==> src/rtl/concat_pkg.sv <==
// rtl/concat_pkg.sv - shared bank state type and count-width helper for the ping-pong concatenator
package concat_pkg;

  typedef enum logic {EMPTY = 1'b0, FULL = 1'b1} bank_state_t;

  function automatic int cnt_width(input int no_reg);
    return $clog2(no_reg) + 1;
  endfunction

endpackage

==> src/rtl/concat_bank.sv <==
// rtl/concat_bank.sv - one storage bank: write port, EMPTY/FULL flag, word count, zero fill past count
module concat_bank
  import concat_pkg::*;
#(
  parameter int DATA_SIZE = 8,
  parameter int NO_REG    = 64,
  parameter int CNT_W     = cnt_width(NO_REG)
) (
  input  logic                 clk,
  input  logic                 rst_n,
  input  logic                 wr_en,
  input  logic [CNT_W-1:0]     wr_addr,
  input  logic [DATA_SIZE-1:0] wr_data,
  input  logic                 close,
  input  logic [CNT_W-1:0]     close_count,
  input  logic                 rel,
  output bank_state_t          state,
  output logic [CNT_W-1:0]     count,
  output logic [DATA_SIZE-1:0] rd_data [0:NO_REG-1]
);

  localparam int AW = $clog2(NO_REG);

  logic [DATA_SIZE-1:0] mem [0:NO_REG-1];
  bank_state_t          state_nxt;
  logic [CNT_W-1:0]     count_nxt;

  // Storage is deliberately left out of reset; the count masks stale words.
  always_ff @(posedge clk) begin
    if (wr_en) begin
      mem[wr_addr[AW-1:0]] <= wr_data;
    end
  end

  always_ff @(posedge clk or negedge rst_n) begin
    if (!rst_n) begin
      state <= EMPTY;
      count <= '0;
    end else begin
      state <= state_nxt;
      count <= count_nxt;
    end
  end

  always_comb begin
    state_nxt = state;
    count_nxt = count;
    case (state)
      EMPTY: begin
        if (close) begin
          state_nxt = FULL;
          count_nxt = close_count;
        end
      end
      FULL: begin
        if (rel) begin
          state_nxt = EMPTY;
        end
      end
      default: state_nxt = EMPTY;
    endcase
  end

  always_comb begin
    for (int i = 0; i < NO_REG; i++) begin
      rd_data[i] = (CNT_W'(i) < count) ? mem[i] : '0;
    end
  end

endmodule

==> src/rtl/concat_pingpong.sv <==
// rtl/concat_pingpong.sv - ping-pong word-to-block concatenator; CONCAT_FLUSH_EN enables partial-block flush
module concat_pingpong
  import concat_pkg::*;
#(
  parameter int DATA_SIZE    = 8,
  parameter int NUM_MATRICES = 1,
  parameter int NO_REG       = 64 * NUM_MATRICES,
  parameter int CNT_W        = cnt_width(NO_REG)
) (
  input  logic                 clk,
  input  logic                 rst_n,
  input  logic [DATA_SIZE-1:0] in_data,
  input  logic                 in_valid,
  output logic                 in_ready,
  input  logic                 flush,
  output logic [DATA_SIZE-1:0] concatout [0:NO_REG-1],
  output logic [CNT_W-1:0]     out_count,
  output logic                 out_valid,
  input  logic                 out_ready,
  output logic                 full
);

  localparam logic [CNT_W-1:0] LAST_ADDR = CNT_W'(NO_REG - 1);
  localparam logic [CNT_W-1:0] FULL_CNT  = CNT_W'(NO_REG);

  logic                 wr_bank;
  logic                 rd_bank;
  logic [CNT_W-1:0]     write_addr;
  bank_state_t          st0, st1;
  logic [CNT_W-1:0]     cnt0, cnt1;
  logic [DATA_SIZE-1:0] rd0 [0:NO_REG-1];
  logic [DATA_SIZE-1:0] rd1 [0:NO_REG-1];
  logic                 xfer, nat_close, flush_close, close, rel;
  logic [CNT_W-1:0]     close_count;

  assign in_ready  = ((wr_bank ? st1 : st0) == EMPTY);
  assign out_valid = ((rd_bank ? st1 : st0) == FULL);
  assign full      = (st0 == FULL) && (st1 == FULL);

  assign xfer      = in_valid && in_ready;
  assign nat_close = xfer && (write_addr == LAST_ADDR);
  assign rel       = out_valid && out_ready;

`ifdef CONCAT_FLUSH_EN
  // A same-cycle word counts as pending, so it is written before the bank closes.
  assign flush_close = flush && in_ready && ((write_addr != '0) || in_valid);
`else
  logic unused_flush;
  assign unused_flush = flush;
  assign flush_close  = 1'b0;
`endif

  assign close       = nat_close || flush_close;
  assign close_count = nat_close ? FULL_CNT : (write_addr + {{(CNT_W-1){1'b0}}, xfer});

  always_ff @(posedge clk or negedge rst_n) begin
    if (!rst_n) begin
      wr_bank    <= 1'b0;
      rd_bank    <= 1'b0;
      write_addr <= '0;
    end else begin
      if (close) begin
        wr_bank    <= ~wr_bank;
        write_addr <= '0;
      end else if (xfer) begin
        write_addr <= write_addr + 1'b1;
      end
      if (rel) begin
        rd_bank <= ~rd_bank;
      end
    end
  end

  concat_bank #(.DATA_SIZE(DATA_SIZE), .NO_REG(NO_REG), .CNT_W(CNT_W)) u_bank0 (
    .clk         (clk),
    .rst_n       (rst_n),
    .wr_en       (xfer && !wr_bank),
    .wr_addr     (write_addr),
    .wr_data     (in_data),
    .close       (close && !wr_bank),
    .close_count (close_count),
    .rel         (rel && !rd_bank),
    .state       (st0),
    .count       (cnt0),
    .rd_data     (rd0)
  );

  concat_bank #(.DATA_SIZE(DATA_SIZE), .NO_REG(NO_REG), .CNT_W(CNT_W)) u_bank1 (
    .clk         (clk),
    .rst_n       (rst_n),
    .wr_en       (xfer && wr_bank),
    .wr_addr     (write_addr),
    .wr_data     (in_data),
    .close       (close && wr_bank),
    .close_count (close_count),
    .rel         (rel && rd_bank),
    .state       (st1),
    .count       (cnt1),
    .rd_data     (rd1)
  );

  always_comb begin
    out_count = out_valid ? (rd_bank ? cnt1 : cnt0) : '0;
    for (int i = 0; i < NO_REG; i++) begin
      concatout[i] = out_valid ? (rd_bank ? rd1[i] : rd0[i]) : '0;
    end
  end

endmodule

==> config.mk <==
export PLATFORM = ihp-sg13g2
export DESIGN_NAME = concat_pingpong
export DESIGN_NICKNAME = d
export VERILOG_FILES = /design/src/rtl/concat_pkg.sv /design/src/rtl/concat_bank.sv /design/src/rtl/concat_pingpong.sv
export SDC_FILE = /design/constraint.sdc
export NUM_CORES = 1
export LEC_CHECK = 0
export BUFFER_PORTS_ARGS = -buffer_cell sg13g2_buf_4
export CORE_MARGIN = 18
export CORE_UTILIZATION = 50
export CTS_CLUSTER_SIZE = 8
export DETAILED_ROUTE_END_ITERATION = 7
export HOLD_SLACK_MARGIN = 0.15
export PLACE_DENSITY = 0.71
export SLEW_MARGIN = 20
export SYNTH_ARGS = -nofsm -noshare
export SYNTH_HDL_FRONTEND = slang
export SYNTH_SLANG_ARGS = --single-unit
==> constraint.sdc <==
create_clock -name clk -period 1.4 [get_ports clk]
set_input_delay 0.14 -clock clk [delete_from_list [all_inputs] [get_ports clk]]
set_output_delay 0.14 -clock clk [all_outputs]
set_load 0.005 [all_outputs]
# [Word-level counts from Yosys, hierarchy flattened]
# Memories as Yosys holds them, arrays and structs flattened.
# Cells that the tools add are included.
[op_classes] add_sub_neg=2 mul=0 n_div=0 order_cmp=128 n_eq_ne=1 n_shift=0 n_mux=273 n_bitwise=5 reduce_logical=15
[op_table] operator="$mux 8" count=256
[op_table] operator="$lt 6x7->1 const A" count=64
[op_table] operator="$lt 5x7->1 const A" count=32
[op_table] operator="$lt 4x7->1 const A" count=16
[op_table] operator="$lt 3x7->1 const A" count=8
[op_table] operator="$mux 7" count=5
[op_table] operator="$lt 1x7->1 const A" count=4
[op_table] operator="$lt 2x7->1 const A" count=4
[op_table] operator="$logic_and 1x1->1" count=10
[op_table] operator="$mux 1" count=10
[op_table] operator="$add 7x1->7" count=1
[op_table] operator="$add 7x1->7 const B" count=1
[op_table] operator="$eq 7x6->1 const B" count=1
[op_table] operator="$not 1->1" count=5
[op_table] operator="$pmux 1 s2" count=2
[op_table] operator="$reduce_and 2->1" count=2
[op_table] operator="$logic_not 1->1" count=2
[op_table] operator="$reduce_bool 2->1" count=1
[totals] register_bits=25 latch_bits=0 ram_bits=1024 rom_bits=0 input_bits=13 out_inout_bits=522 wordCells=433 memories=2
[memory_table] memory="u_bank0.mem" depth=64 width=8 read_ports=64 rd_clocked_by_memory_dff=0 write_ports=1 line="concat_bank.sv:24" rtl="logic [DATA_SIZE-1:0] mem [0:NO_REG-1];"
[memory_table] memory="u_bank1.mem" depth=64 width=8 read_ports=64 rd_clocked_by_memory_dff=0 write_ports=1 line="concat_bank.sv:24"

# [Depth between registers and ports, before layout]
# Gate-level depths: netlist of the first run.
[depth] ltp_word=7 ltp_mapped=12 depth_no_buf=6

# [Hierarchy]
# From an unflattened synthesis of the first run, not the netlist that was laid out.
[unflattened] cells_unflattened=5912 hier_area_um2=105080.8
[by_module_without_submodules] mod="concat_bank" instances=2 cells_each=2064 area_per_inst_um2=44655.9
[by_module_without_submodules] mod="concat_pingpong" instances=1 cells_each=1784 area_per_inst_um2=15769.0

# [Worst setup path after synthesis of the first run]
# No wires, ideal clock.
[synth_path] path_type="register -> output" startpoint="register u_bank1.state" endpoint="output port concatout[24] in the netlist's numbering" t_arrival_ns=1.047 t_required_ns=1.260 slack_ns=0.213 path_stages_with_launch=13 n_path_buf=6 cell_sequence="dfrbpq_1 -> buf_8 -> and2_1 -> buf_2 -> nor2_2 -> buf_8 -> inv_4 -> buf_16 -> o21ai_1 -> buf_8 -> a21o_1 -> buf_4 -> o21ai_1"
[synth_lines] item="from (decl)" line="concat_bank.sv:17" rtl="output bank_state_t state,"
[synth_lines] item="from (signal assigned)" line="concat_bank.sv:40" rtl="state <= state_nxt;"
[synth_lines] item="to (decl)" line="concat_pingpong.sv:16" rtl="output logic [DATA_SIZE-1:0] concatout [0:NO_REG-1],"

==> metrics.md, run 1 <==
| Metric | Value |
|---|---|
| Crit path required time | 1.26 ns |
| Hold Crit Class | reg2reg |
| Clk pwr share | 0.313 |
| Failing checks | max-fanout violations, negative setup slack |
| Cells after Synth | 4396 |
| Rows | 113 |
| Final worst path period share | 1.37 |
| Synth top area cells | dfrbpq_1, mux2_1, a22oi_1 |
| CP Capture Type | output pin |
| Via/cell ratio | 5.89 |
| Nets | 6535 |
| Synthesized cell area | 0.0918 mm^2 |
| H-tree levels | 5 |
| Highest net fanout along the worst path | 8 |
| Longest Clk Path Bufs | 4 |
| Die span in y | 465 um |
| Flip-flop and latch area | 0.0514 mm^2 |
| Gr usage total | 0.132 |
| WHS | 0.308 ns |
| Top-area cell type share of the netlist area | 0.560 |
| Most used cell, CP | buf_4 |
| Port Buf Inserts | 533 |
| Max-fanout violation count | 1 |
| CTS buffer count | 181 |
| Peak VDD IR | 33.5 mV |
| Largest net degree at the start of global routing | 17 |
| Core Region | 0.183 mm^2 |
| Antenna violations before repair | 0 |
| Critical path's largest stage delay | 0.26 ns |
| First-pass GRT wire length | 326000 um |
| Vias | 38418 |
| Initial Util | 0.502 |
| Syn. warnings | 1 |
| CTS sink count | 1049 |
| CP max-delay cell | o21ai_1 |
| Headroom to the max-slew limit | 0.879 |
| Final setup fails | 575 |
| Most common cell after layout, fill and taps aside | dfrbpq_1 |
| Library cells used by synthesis | 40 |
| NetSw | 17.0 mW |
| Most frequent cells in the layout | dfrbpq_1, mux2_1, tiehi |
| Fin worst setup slack | -0.511 ns |
| Bufs and invs on worst path | 4 |
| Clk slew on worst S/H paths | 0.03 ns |
| Clock period minus worst slack | 1.91 ns |
| Pwr/cell area | 728 mW/mm^2 |
| R2r startpoint | write_addr[0] |
| Sequential-to-total area share from yosys stat | 0.560 |
| Die W | 465 um |
| Antenna diodes | 0 |
| Switching Share | 0.184 |
| Max Clk Rate | 0.523 GHz |
| Skew-Pair Late Insertion Delay | 0.42 ns |
| Final hold vios | 0 |
| Initial DRC Count | 2470 |
| Synthesized flop and latch total | 1049 |
| Power Internal | 75.1 mW |
| CP Cell Sequence | buf_8 -> nand2b_1 -> o21ai_1 -> buf_4 -> nand3_1 -> buf_4 -> o21ai_1 -> buf_4 |
| Synth area leader | dfrbpq_1 |
| Routed len/inst | 35.6 um |
| Reg power frac | 0.566 |
| Root buffer cell | buf_16 |
| Status | finished, violations left |
| DP HPWL | 178000 um |
| Hold Startpoint | write_addr[6] |
| Final wirelength | 232000 um |
| CP startpoint | rd_bank |
| CTS tree | done |
| Final ANT Viol Nets | 0 |
| Area grow syn2layout | 37.8% |
| Vias in the first global route | 39103 |
| Crit path max-delay family | buffers and inverters |
| Syn Area/Cell | 20.9 um^2 |
| Fin Clk Skew | 0.0173 ns |
| Leak Pwr | 4740 nW |
| Initial DRT Pass Iterations | 5 |
| Maxcap violations | 0 |
| # Taps | 0 |
| Num ports | 535 |
| RSZ-0062 raised after global routing | yes |
| Area of the multi-input gates | 0.0339 mm^2 |
| Layout cell share with drive strength beyond 1 | 0.265 |
| Worst-Margin Slew | 0.303 ns |
| Gr ovfl total | 0 |
| Fillcell total | 7741 |
| Total power | 92.1 mW |
| Startpoint Class | register |
| Die area | 0.216 mm^2 |
| Fin. max-slew vios | 0 |
| DRC errors left | 0 |
| GPL Wtd Cong | 0.545 |
| Crit path DAT | 1.77 ns |
| Logic gate share of total power | 0.121 |
| Critical path class | reg2out |
-- worst min-delay path: stages, from the launching register on --
cell      delay [ns]
dfrbpq_1        0.19
inv_1           0.05
a21oi_1         0.03
-- cell usage after synthesis, drive strengths merged --
cell / number
nand3: 79
nor2: 201
and3: 5
or3: 8
nor3: 100
mux2: 1025
or2: 5
nand2: 167
inv: 347
nand2b: 28
xnor2: 5
buf: 557
xor2: 2
and4: 2
nand4: 70
a221oi: 32
dfrbpq: 1049
a22oi: 235
a21o: 144
o21ai: 156
nor2b: 9
nand3b: 7
and2: 62
a21oi: 92
tiehi: 1
or4: 1
nor4: 7
-- registers in the layout, indices dropped and copies added, names as in the netlist --
name,cells
rd_bank,1
u_bank0.count,7
u_bank0.mem,512
u_bank0.state,1
u_bank1.count,7
u_bank1.mem,512
u_bank1.state,1
wr_bank,1
write_addr,7
-- stage by stage --
step                 util  setup TNS [ns]  worst slack, ns  area (um^2)  instances
floorplan               -               0            0.213        99300       5419
global placement    0.606          -19.21           -0.152       111000       6154
detailed placement  0.606          -32.82           -0.196       111000       6155
CTS                 0.659         -257.92           -0.581       121000       6401
global route        0.692         -284.51           -0.658       127000       6526
finish              0.692         -188.47           -0.511       127000       6526
-- path summary, 6_finish.rpt --
check	endpoint	slack, ns	cells past startpoint
setup / recovery	concatout[181]	-0.51	8
hold / removal	write_addr[6]	0.31	2
setup reg to reg	u_bank0.mem[47][7]	-0.03	8
hold reg to reg	write_addr[6]	0.31	2
max in group asynchronous	u_bank0.count[6]	0.65	3
min in group asynchronous	u_bank0.count[1]	0.37	2
-- cell families after synthesis --
group,share of synthesized area
AOI/OAI and AO/OA,0.0773
DFF,0.560
and+or+nand+nor,0.0717
buffers and inverters,0.0877
muxes,0.203
xor gates and xnor gates,0.00111
other,0.0000790
-- layer usage --
layer / wire, um / up-vias / global-route usage
Metal3: 103000 / 1040 / 0.215
Metal1: - / 19099 / -
Metal2: 122000 / 18275 / 0.323
Metal5: 44 / - / 0
Metal4: 8230 / 4 / 0.00173
-- power by group through the flow --
stage,clock network (mW),logic (mW),registers (mW)
floorplan,0,6.97,51.4
global placement,0,9.49,52.2
detailed placement,0,9.71,52.4
CTS,28.9,9.98,52.1
global route,30.0,12.0,52.6
finish,28.8,11.1,52.2
-- timing repair --
item	in CTS	in global routing
endpoints found under the hold margin	194	0
hold buffers	11	0
setup endpoints to repair	846	1393
setup buffers	48	150
resized for setup	129	710
pin swaps	98	335
-- area by class of cell --
cell class	instances	area share
multi-input cells	2442	0.268
clock buffers	186	0.0667
repair buffers	1477	0.185
inverters	347	0.0154
tie cells	1024	0.0587
flip-flops and latches	1049	0.406
clock inverters	1	0.0000430
(Power assumes the default switching activity.)
==> run 2, diff against run 1 <==
clock period = 2.5 ns   (was 1.4 ns; I/O delays follow)
==> metrics.md, run 2 (synthesized netlist as in run 1, its figures left out) <==
| Metric | Value |
|---|---|
| Final ANT Viol Nets | 0 (unchanged) |
| Fin Clk Skew | 0.00908 ns (was 0.0173 ns) |
| Final Cell Area | 0.114 mm^2 (was 0.127 mm^2) |
| CTS tree | done (unchanged) |
| Die area | 0.216 mm^2 (unchanged) |
| Antenna violations before repair | 1 (was 0) |
| Cells after DPL | 5853 (was 6155) |
| Wl on Metal2 | 113000 um (was 122000 um) |
| Die span in y | 465 um (unchanged) |
| Routed len/inst | 36.2 um (was 35.6 um) |
| Final hold vios | 0 (unchanged) |
| CP Capture Type | output pin (unchanged) |
| Initial Util | 0.502 (unchanged) |
| GPL Wtd Cong | 0.537 (was 0.545) |
| Port Buf Inserts | 533 (unchanged) |
| Total power | 50.1 mW (was 92.1 mW) |
| Crit path required time | 2.25 ns (was 1.26 ns) |
| Final setup fails | 0 (was 575) |
| Via/cell ratio | 5.91 (was 5.89) |
| Reg2reg setup slack | 0.38 ns (was -0.03 ns) |
| Clk slew on worst S/H paths | 0.02 ns (was 0.03 ns) |
| Fillcell total | 8813 (was 7741) |
| Post-Layout Cell Count | 6086 (was 6526) |
| Die W | 465 um (unchanged) |
| Startpoint Class | register (unchanged) |
| DRC errors left | 0 (unchanged) |
| Gr usage total | 0.128 (was 0.132) |
| Gr ovfl total | 0 (unchanged) |
| Num ports | 535 (unchanged) |
| Final worst path period share | 0.947 |
| Status | finished, violations left (unchanged) |
| Final wirelength | 220000 um (was 232000 um) |
| WHS | 0.287 ns (was 0.308 ns) |
| Fin. max-slew vios | 0 (unchanged) |
| Peak VDD IR | 13.3 mV (was 33.5 mV) |
| Setup TNS | 0 ns (was -188.47 ns) |
| Headroom to the max-slew limit | 0.748 (was 0.879) |
| CTS sink count | 1049 (unchanged) |
| Antenna diodes | 0 (unchanged) |
| First-pass GRT wire length | 314000 um (was 326000 um) |
| Nets | 6095 (was 6535) |
| Initial DRC Count | 2080 (was 2470) |
| DR top layer | Metal5 (unchanged) |
| Layout cell share with drive strength beyond 1 | 0.146 (was 0.265) |
| Skew-Pair Late Insertion Delay | 0.41 ns (was 0.42 ns) |
| Vias in the first global route | 37634 (was 39103) |
| Crit path DAT | 2.12 ns (was 1.77 ns) |
| Root buffer cell | buf_16 (unchanged) |
| H-tree levels | 5 (unchanged) |
| Rows | 113 (unchanged) |
| Worst-Margin Slew | 0.633 ns (was 0.303 ns) |
| Critical path class | reg2out (unchanged) |
| Longest Clk Path Bufs | 4 (unchanged) |
| Most frequent cells in the layout | dfrbpq_1, mux2_1, tiehi (unchanged) |
| Clock period minus worst slack | 2.37 ns |
| Leak Pwr | 5160 nW (was 4740 nW) |
| # Taps | 0 (unchanged) |
| Largest net degree at the start of global routing | 17 (unchanged) |
| Core Region | 0.183 mm^2 (unchanged) |
| Highest net fanout along the worst path | 8 (unchanged) |
| Initial DRT Pass Iterations | 5 (unchanged) |
| Maxcap violations | 0 (unchanged) |
| Most common cell after layout, fill and taps aside | dfrbpq_1 (unchanged) |
| CTS buffer count | 181 (unchanged) |
| Vias | 35943 (was 38418) |
| Failing checks | max-fanout violations (was max-fanout violations, negative setup slack) |
| DP HPWL | 172000 um (was 178000 um) |
| Max Clk Rate | 0.423 GHz |
| Pwr/cell area | 441 mW/mm^2 (was 728 mW/mm^2) |
| Max-fanout violation count | 1 (unchanged) |
| Metal3 wire length | 99000 um (was 103000 um) |
| Hold Crit Class | in2reg (was reg2reg) |
| Dpl cell area | 0.104 mm^2 (was 0.111 mm^2) |
| Area grow syn2layout | 23.7% (was 37.8%) |
| Metal4 WL | 7600 um (was 8230 um) |
| RSZ-0062 raised after global routing | yes (unchanged) |
==> run 2: where the power goes <==
group | switching (mW) | total (mW) | internal (mW)
sequential | 1.24 | 29.1 | 27.9
clock | 5.29 | 16.1 | 10.8
combinational | 2.50 | 4.87 | 2.37
==> run 2: per-stage QoR <==
stage / setup slack (ns) / utilization
floorplan: 1.20 / -
global placement: 0.256 / 0.570
detailed placement: 0.225 / 0.570
CTS: -0.0727 / 0.619
global route: -0.0189 / 0.621
finish: 0.133 / 0.621
==> run 2: area by class of cell <==
type | instances | area [um^2] | area share
sequential | 1049 | 51400 | 0.452
multi-input combinational | 2442 | 32600 | 0.287
timing repair buffer | 1037 | 11900 | 0.105
clock buffer | 186 | 8440 | 0.0743
tie | 1024 | 7430 | 0.0654
inverter | 347 | 1900 | 0.0167
clock inverter | 1 | 5.44 | 0.0000479
==> run 2: path summary, 6_finish.rpt <==
| kind | start | end | cells after the start |
|---|---|---|---|
| worst max register to register | wr_bank | u_bank1.mem[21][1] | 5 |
| worst min register to register | write_addr[6] | write_addr[6] | 2 |
| max in group asynchronous | rst_n | u_bank1.count[4] | 4 |
| worst min-delay path | in_data[6] | u_bank0.mem[59][6] | 3 |
| worst max-delay path | u_bank1.count[1] | concatout[180] | 5 |
| min in group asynchronous | rst_n | rd_bank | 2 |
==> run 2: per-layer routing <==
metal | GRT usage | vias to the layer above
Metal5 | 0.000203 | -
Metal4 | 0.00430 | 10
Metal3 | 0.210 | 806
Metal2 | 0.308 | 16945
Metal1 | - | 18182
==> run 2: worst max-delay path, stage by stage (launching register included) <==
cell      delay (ns)
dfrbpq_1        0.27
nor2_1          0.41
nand3_1         0.55
nand4_1         0.16
o21ai_1         0.18
buf_4           0.13
==> run 2: timing repair <==
action                                  CTS  global route
endpoints found under the setup margin  174           328
hold buffers                              9             0
hold endpoints to repair                 29             0
setup buffers                            13            24
pin swaps                                12            17
gates resized for setup                  28            55
==> run 3, diff against run 2 <==
CORE_ASPECT_RATIO = 0.6   (was not set)
PLACE_DENSITY = 0.7   (was 0.71)
SLEW_MARGIN = not set   (was 20)
SYNTH_HIERARCHICAL = 1   (was not set)
==> metrics.md, run 3 <==
| Metric | Value |
|---|---|
| Failing checks | max-fanout violations (unchanged) |
| Nets | 7767 (was 6095) |
| Critical path class | reg2out (unchanged) |
| Max-fanout violation count | 1 (unchanged) |
| Most frequent cells in the layout | dfrbpq_1, mux2_1, tiehi (unchanged) |
| Gr usage total | 0.130 (was 0.128) |
| Leak Pwr | 5880 nW (was 5160 nW) |
| CTS buffer count | 181 (unchanged) |
| Dpl cell area | 0.118 mm^2 (was 0.104 mm^2) |
| Initial DRT Pass Iterations | 5 (unchanged) |
| Die span in y | 391 um (was 465 um) |
| Pwr/cell area | 411 mW/mm^2 (was 441 mW/mm^2) |
| Post-Layout Cell Count | 7758 (was 6086) |
| Library cells used by synthesis | 38 (was 40) |
| Peak VDD IR | 8.78 mV (was 13.3 mV) |
| Layout cell share with drive strength beyond 1 | 0.114 (was 0.146) |
| Fin. max-slew vios | 0 (unchanged) |
| Synth top area cells | dfrbpq_1, mux2_1, nor2b_1 (was dfrbpq_1, mux2_1, a22oi_1) |
| Vias | 44347 (was 35943) |
| Via/cell ratio | 5.72 (was 5.91) |
| Root buffer cell | buf_16 (unchanged) |
| Top-area cell type share of the netlist area | 0.489 (was 0.560) |
| Maxcap violations | 0 (unchanged) |
| Crit path required time | 2.25 ns (about the same) |
| Hold Crit Class | in2reg (unchanged) |
| Status | finished, violations left (unchanged) |
| Final worst path period share | 0.945 (was 0.947) |
| Worst-Margin Slew | 0.602 ns (was 0.633 ns) |
| Vias in the first global route | 45654 (was 37634) |
| Clock period minus worst slack | 2.36 ns (was 2.37 ns) |
| Rows | 93 (was 113) |
| DRC errors left | 0 (unchanged) |
| Headroom to the max-slew limit | 0.760 (was 0.748) |
| Die W | 628 um (was 465 um) |
| Sequential-to-total area share from yosys stat | 0.489 (was 0.560) |
| Final hold vios | 0 (unchanged) |
| Die area | 0.246 mm^2 (was 0.216 mm^2) |
| Synth area leader | dfrbpq_1 (unchanged) |
| First-pass GRT wire length | 367000 um (was 314000 um) |
| DP HPWL | 201000 um (was 172000 um) |
| Syn Area/Cell | 17.8 um^2 (was 20.9 um^2) |
| GPL Wtd Cong | 0.532 (was 0.537) |
| Most common cell after layout, fill and taps aside | dfrbpq_1 (unchanged) |
| Core Region | 0.208 mm^2 (was 0.183 mm^2) |
| Antenna diodes | 0 (unchanged) |
| Initial DRC Count | 2424 (was 2080) |
| Clk slew on worst S/H paths | 0.03 ns (was 0.02 ns) |
| Num ports | 535 (unchanged) |
| RSZ-0062 raised after global routing | yes (unchanged) |
| Routed len/inst | 32.7 um (was 36.2 um) |
| WHS | 0.249 ns (was 0.287 ns) |
| Post-synth top cells | dfrbpq_1, mux2_1, nor2b_1, a21oi_1, nor2_1 (was dfrbpq_1, mux2_1, inv_1, a22oi_1, nor2_1) |
| Cells after Synth | 5912 (was 4396) |
| # Taps | 0 (unchanged) |
| Startpoint Class | register (unchanged) |
| Final ANT Viol Nets | 0 (unchanged) |
| Area grow syn2layout | 21.6% (was 23.7%) |
| CTS sink count | 1049 (unchanged) |
| Synth Flop Type | dfrbpq_1 (unchanged) |
| Final wirelength | 254000 um (was 220000 um) |
| Synthesized flop and latch total | 1049 (unchanged) |
| Max Clk Rate | 0.423 GHz (about the same) |
| Largest net degree at the start of global routing | 17 (unchanged) |
| CTS tree | done (unchanged) |
| Syn. warnings | 5 (was 1) |
| Longest Clk Path Bufs | 4 (unchanged) |
| Initial Util | 0.505 (was 0.502) |
| Gr ovfl total | 0 (unchanged) |
| Cells after DPL | 7528 (was 5853) |
| Final Cell Area | 0.128 mm^2 (was 0.114 mm^2) |
| Antenna violations before repair | 0 (was 1) |
| Crit path DAT | 2.11 ns (was 2.12 ns) |
| Fin Clk Skew | 0.0225 ns (was 0.00908 ns) |
| Skew-Pair Late Insertion Delay | 0.43 ns (was 0.41 ns) |
| Final setup fails | 0 (unchanged) |
| Top-count cell post-synth | dfrbpq_1 (unchanged) |
| CP Capture Type | output pin (unchanged) |
| Port Buf Inserts | 533 (unchanged) |
| Highest net fanout along the worst path | 8 (unchanged) |
| Synthesized cell area | 0.105 mm^2 (was 0.0918 mm^2) |
| H-tree levels | 5 (unchanged) |
-- run 3: path summary, 6_finish.rpt --
path	start	endpoint	slack (ns)	cells past startpoint
setup reg to reg	wr_bank	u_bank0/mem[14][3]	0.46	7
min in group asynchronous	rst_n	write_addr[0]	0.48	2
hold reg to reg	write_addr[6]	write_addr[6]	0.28	2
setup / recovery	u_bank0/count[4]	concatout[74]	0.14	10
max in group asynchronous	rst_n	u_bank1/count[5]	1.72	3
hold / removal	in_data[4]	u_bank1/mem[44][4]	0.25	3
-- run 3: timing repair --
action | in CTS | in global routing
resized for setup | 16 | 62
gates cloned | 0 | 0
pin swaps | 12 | 12
endpoints found under the hold margin | 38 | 0
endpoints found under the setup margin | 134 | 272
setup buffers | 17 | 16
hold buffers | 10 | 0
-- run 3: per-layer routing --
metal   wire (um)  track usage
Metal2     126000        0.296
Metal3     123000        0.229
Metal4       5140     0.000285
Metal5        120            0
-- run 3: critical path: stages, from the launching register on --
cell	delay, ns
dfrbpq_1	0.27
buf_2	0.15
buf_1	0.14
a21oi_2	0.19
a221oi_1	0.20
buf_4	0.20
and2_1	0.11
nor2b_1	0.11
a21oi_1	0.12
nor2_1	0.10
buf_4	0.11
-- run 3: stage by stage --
stage	power, mW	setup TNS (ns)	util	setup slack, ns
floorplan	33.9	0	-	1.02
global placement	36.0	0	0.569	0.222
detailed placement	36.2	0	0.569	0.158
CTS	52.4	0	0.612	0.00102
global route	54.1	-0.0693	0.614	-0.0174
finish	52.4	0	0.614	0.138
-- run 3: cell families (layout without fill, tap and decap cells) --
logic type | after synthesis | count (layout) | share of synthesized area
buffers and inverters | 807 | 1631 | 0.0774
and+or+nand+nor | 2295 | 2295 | 0.191
other | 2 | 1024 | 0.000138
xor gates and xnor gates | 8 | 8 | 0.00111
muxes | 1033 | 1033 | 0.178
DFF | 1049 | 1049 | 0.489
AOI/OAI and AO/OA | 718 | 718 | 0.0628
-- run 3: power breakdown --
| group | internal, mW | switching (mW) | total [mW] |
|---|---|---|---|
| Combinational | 4.10 | 4.14 | 8.24 |
| Clock | 10.8 | 5.45 | 16.3 |
| Sequential | 26.9 | 1.03 | 27.9 |
-- run 3: layout make-up --
class | count | area (um^2)
flip-flops and latches | 1049 | 51400
tie cells | 1024 | 7430
inverters | 125 | 680
repair buffers | 1319 | 14100
clock buffers | 186 | 8440
clock inverters | 1 | 5.44
fillers | 10429 | 80200
multi-input cells | 4054 | 45700
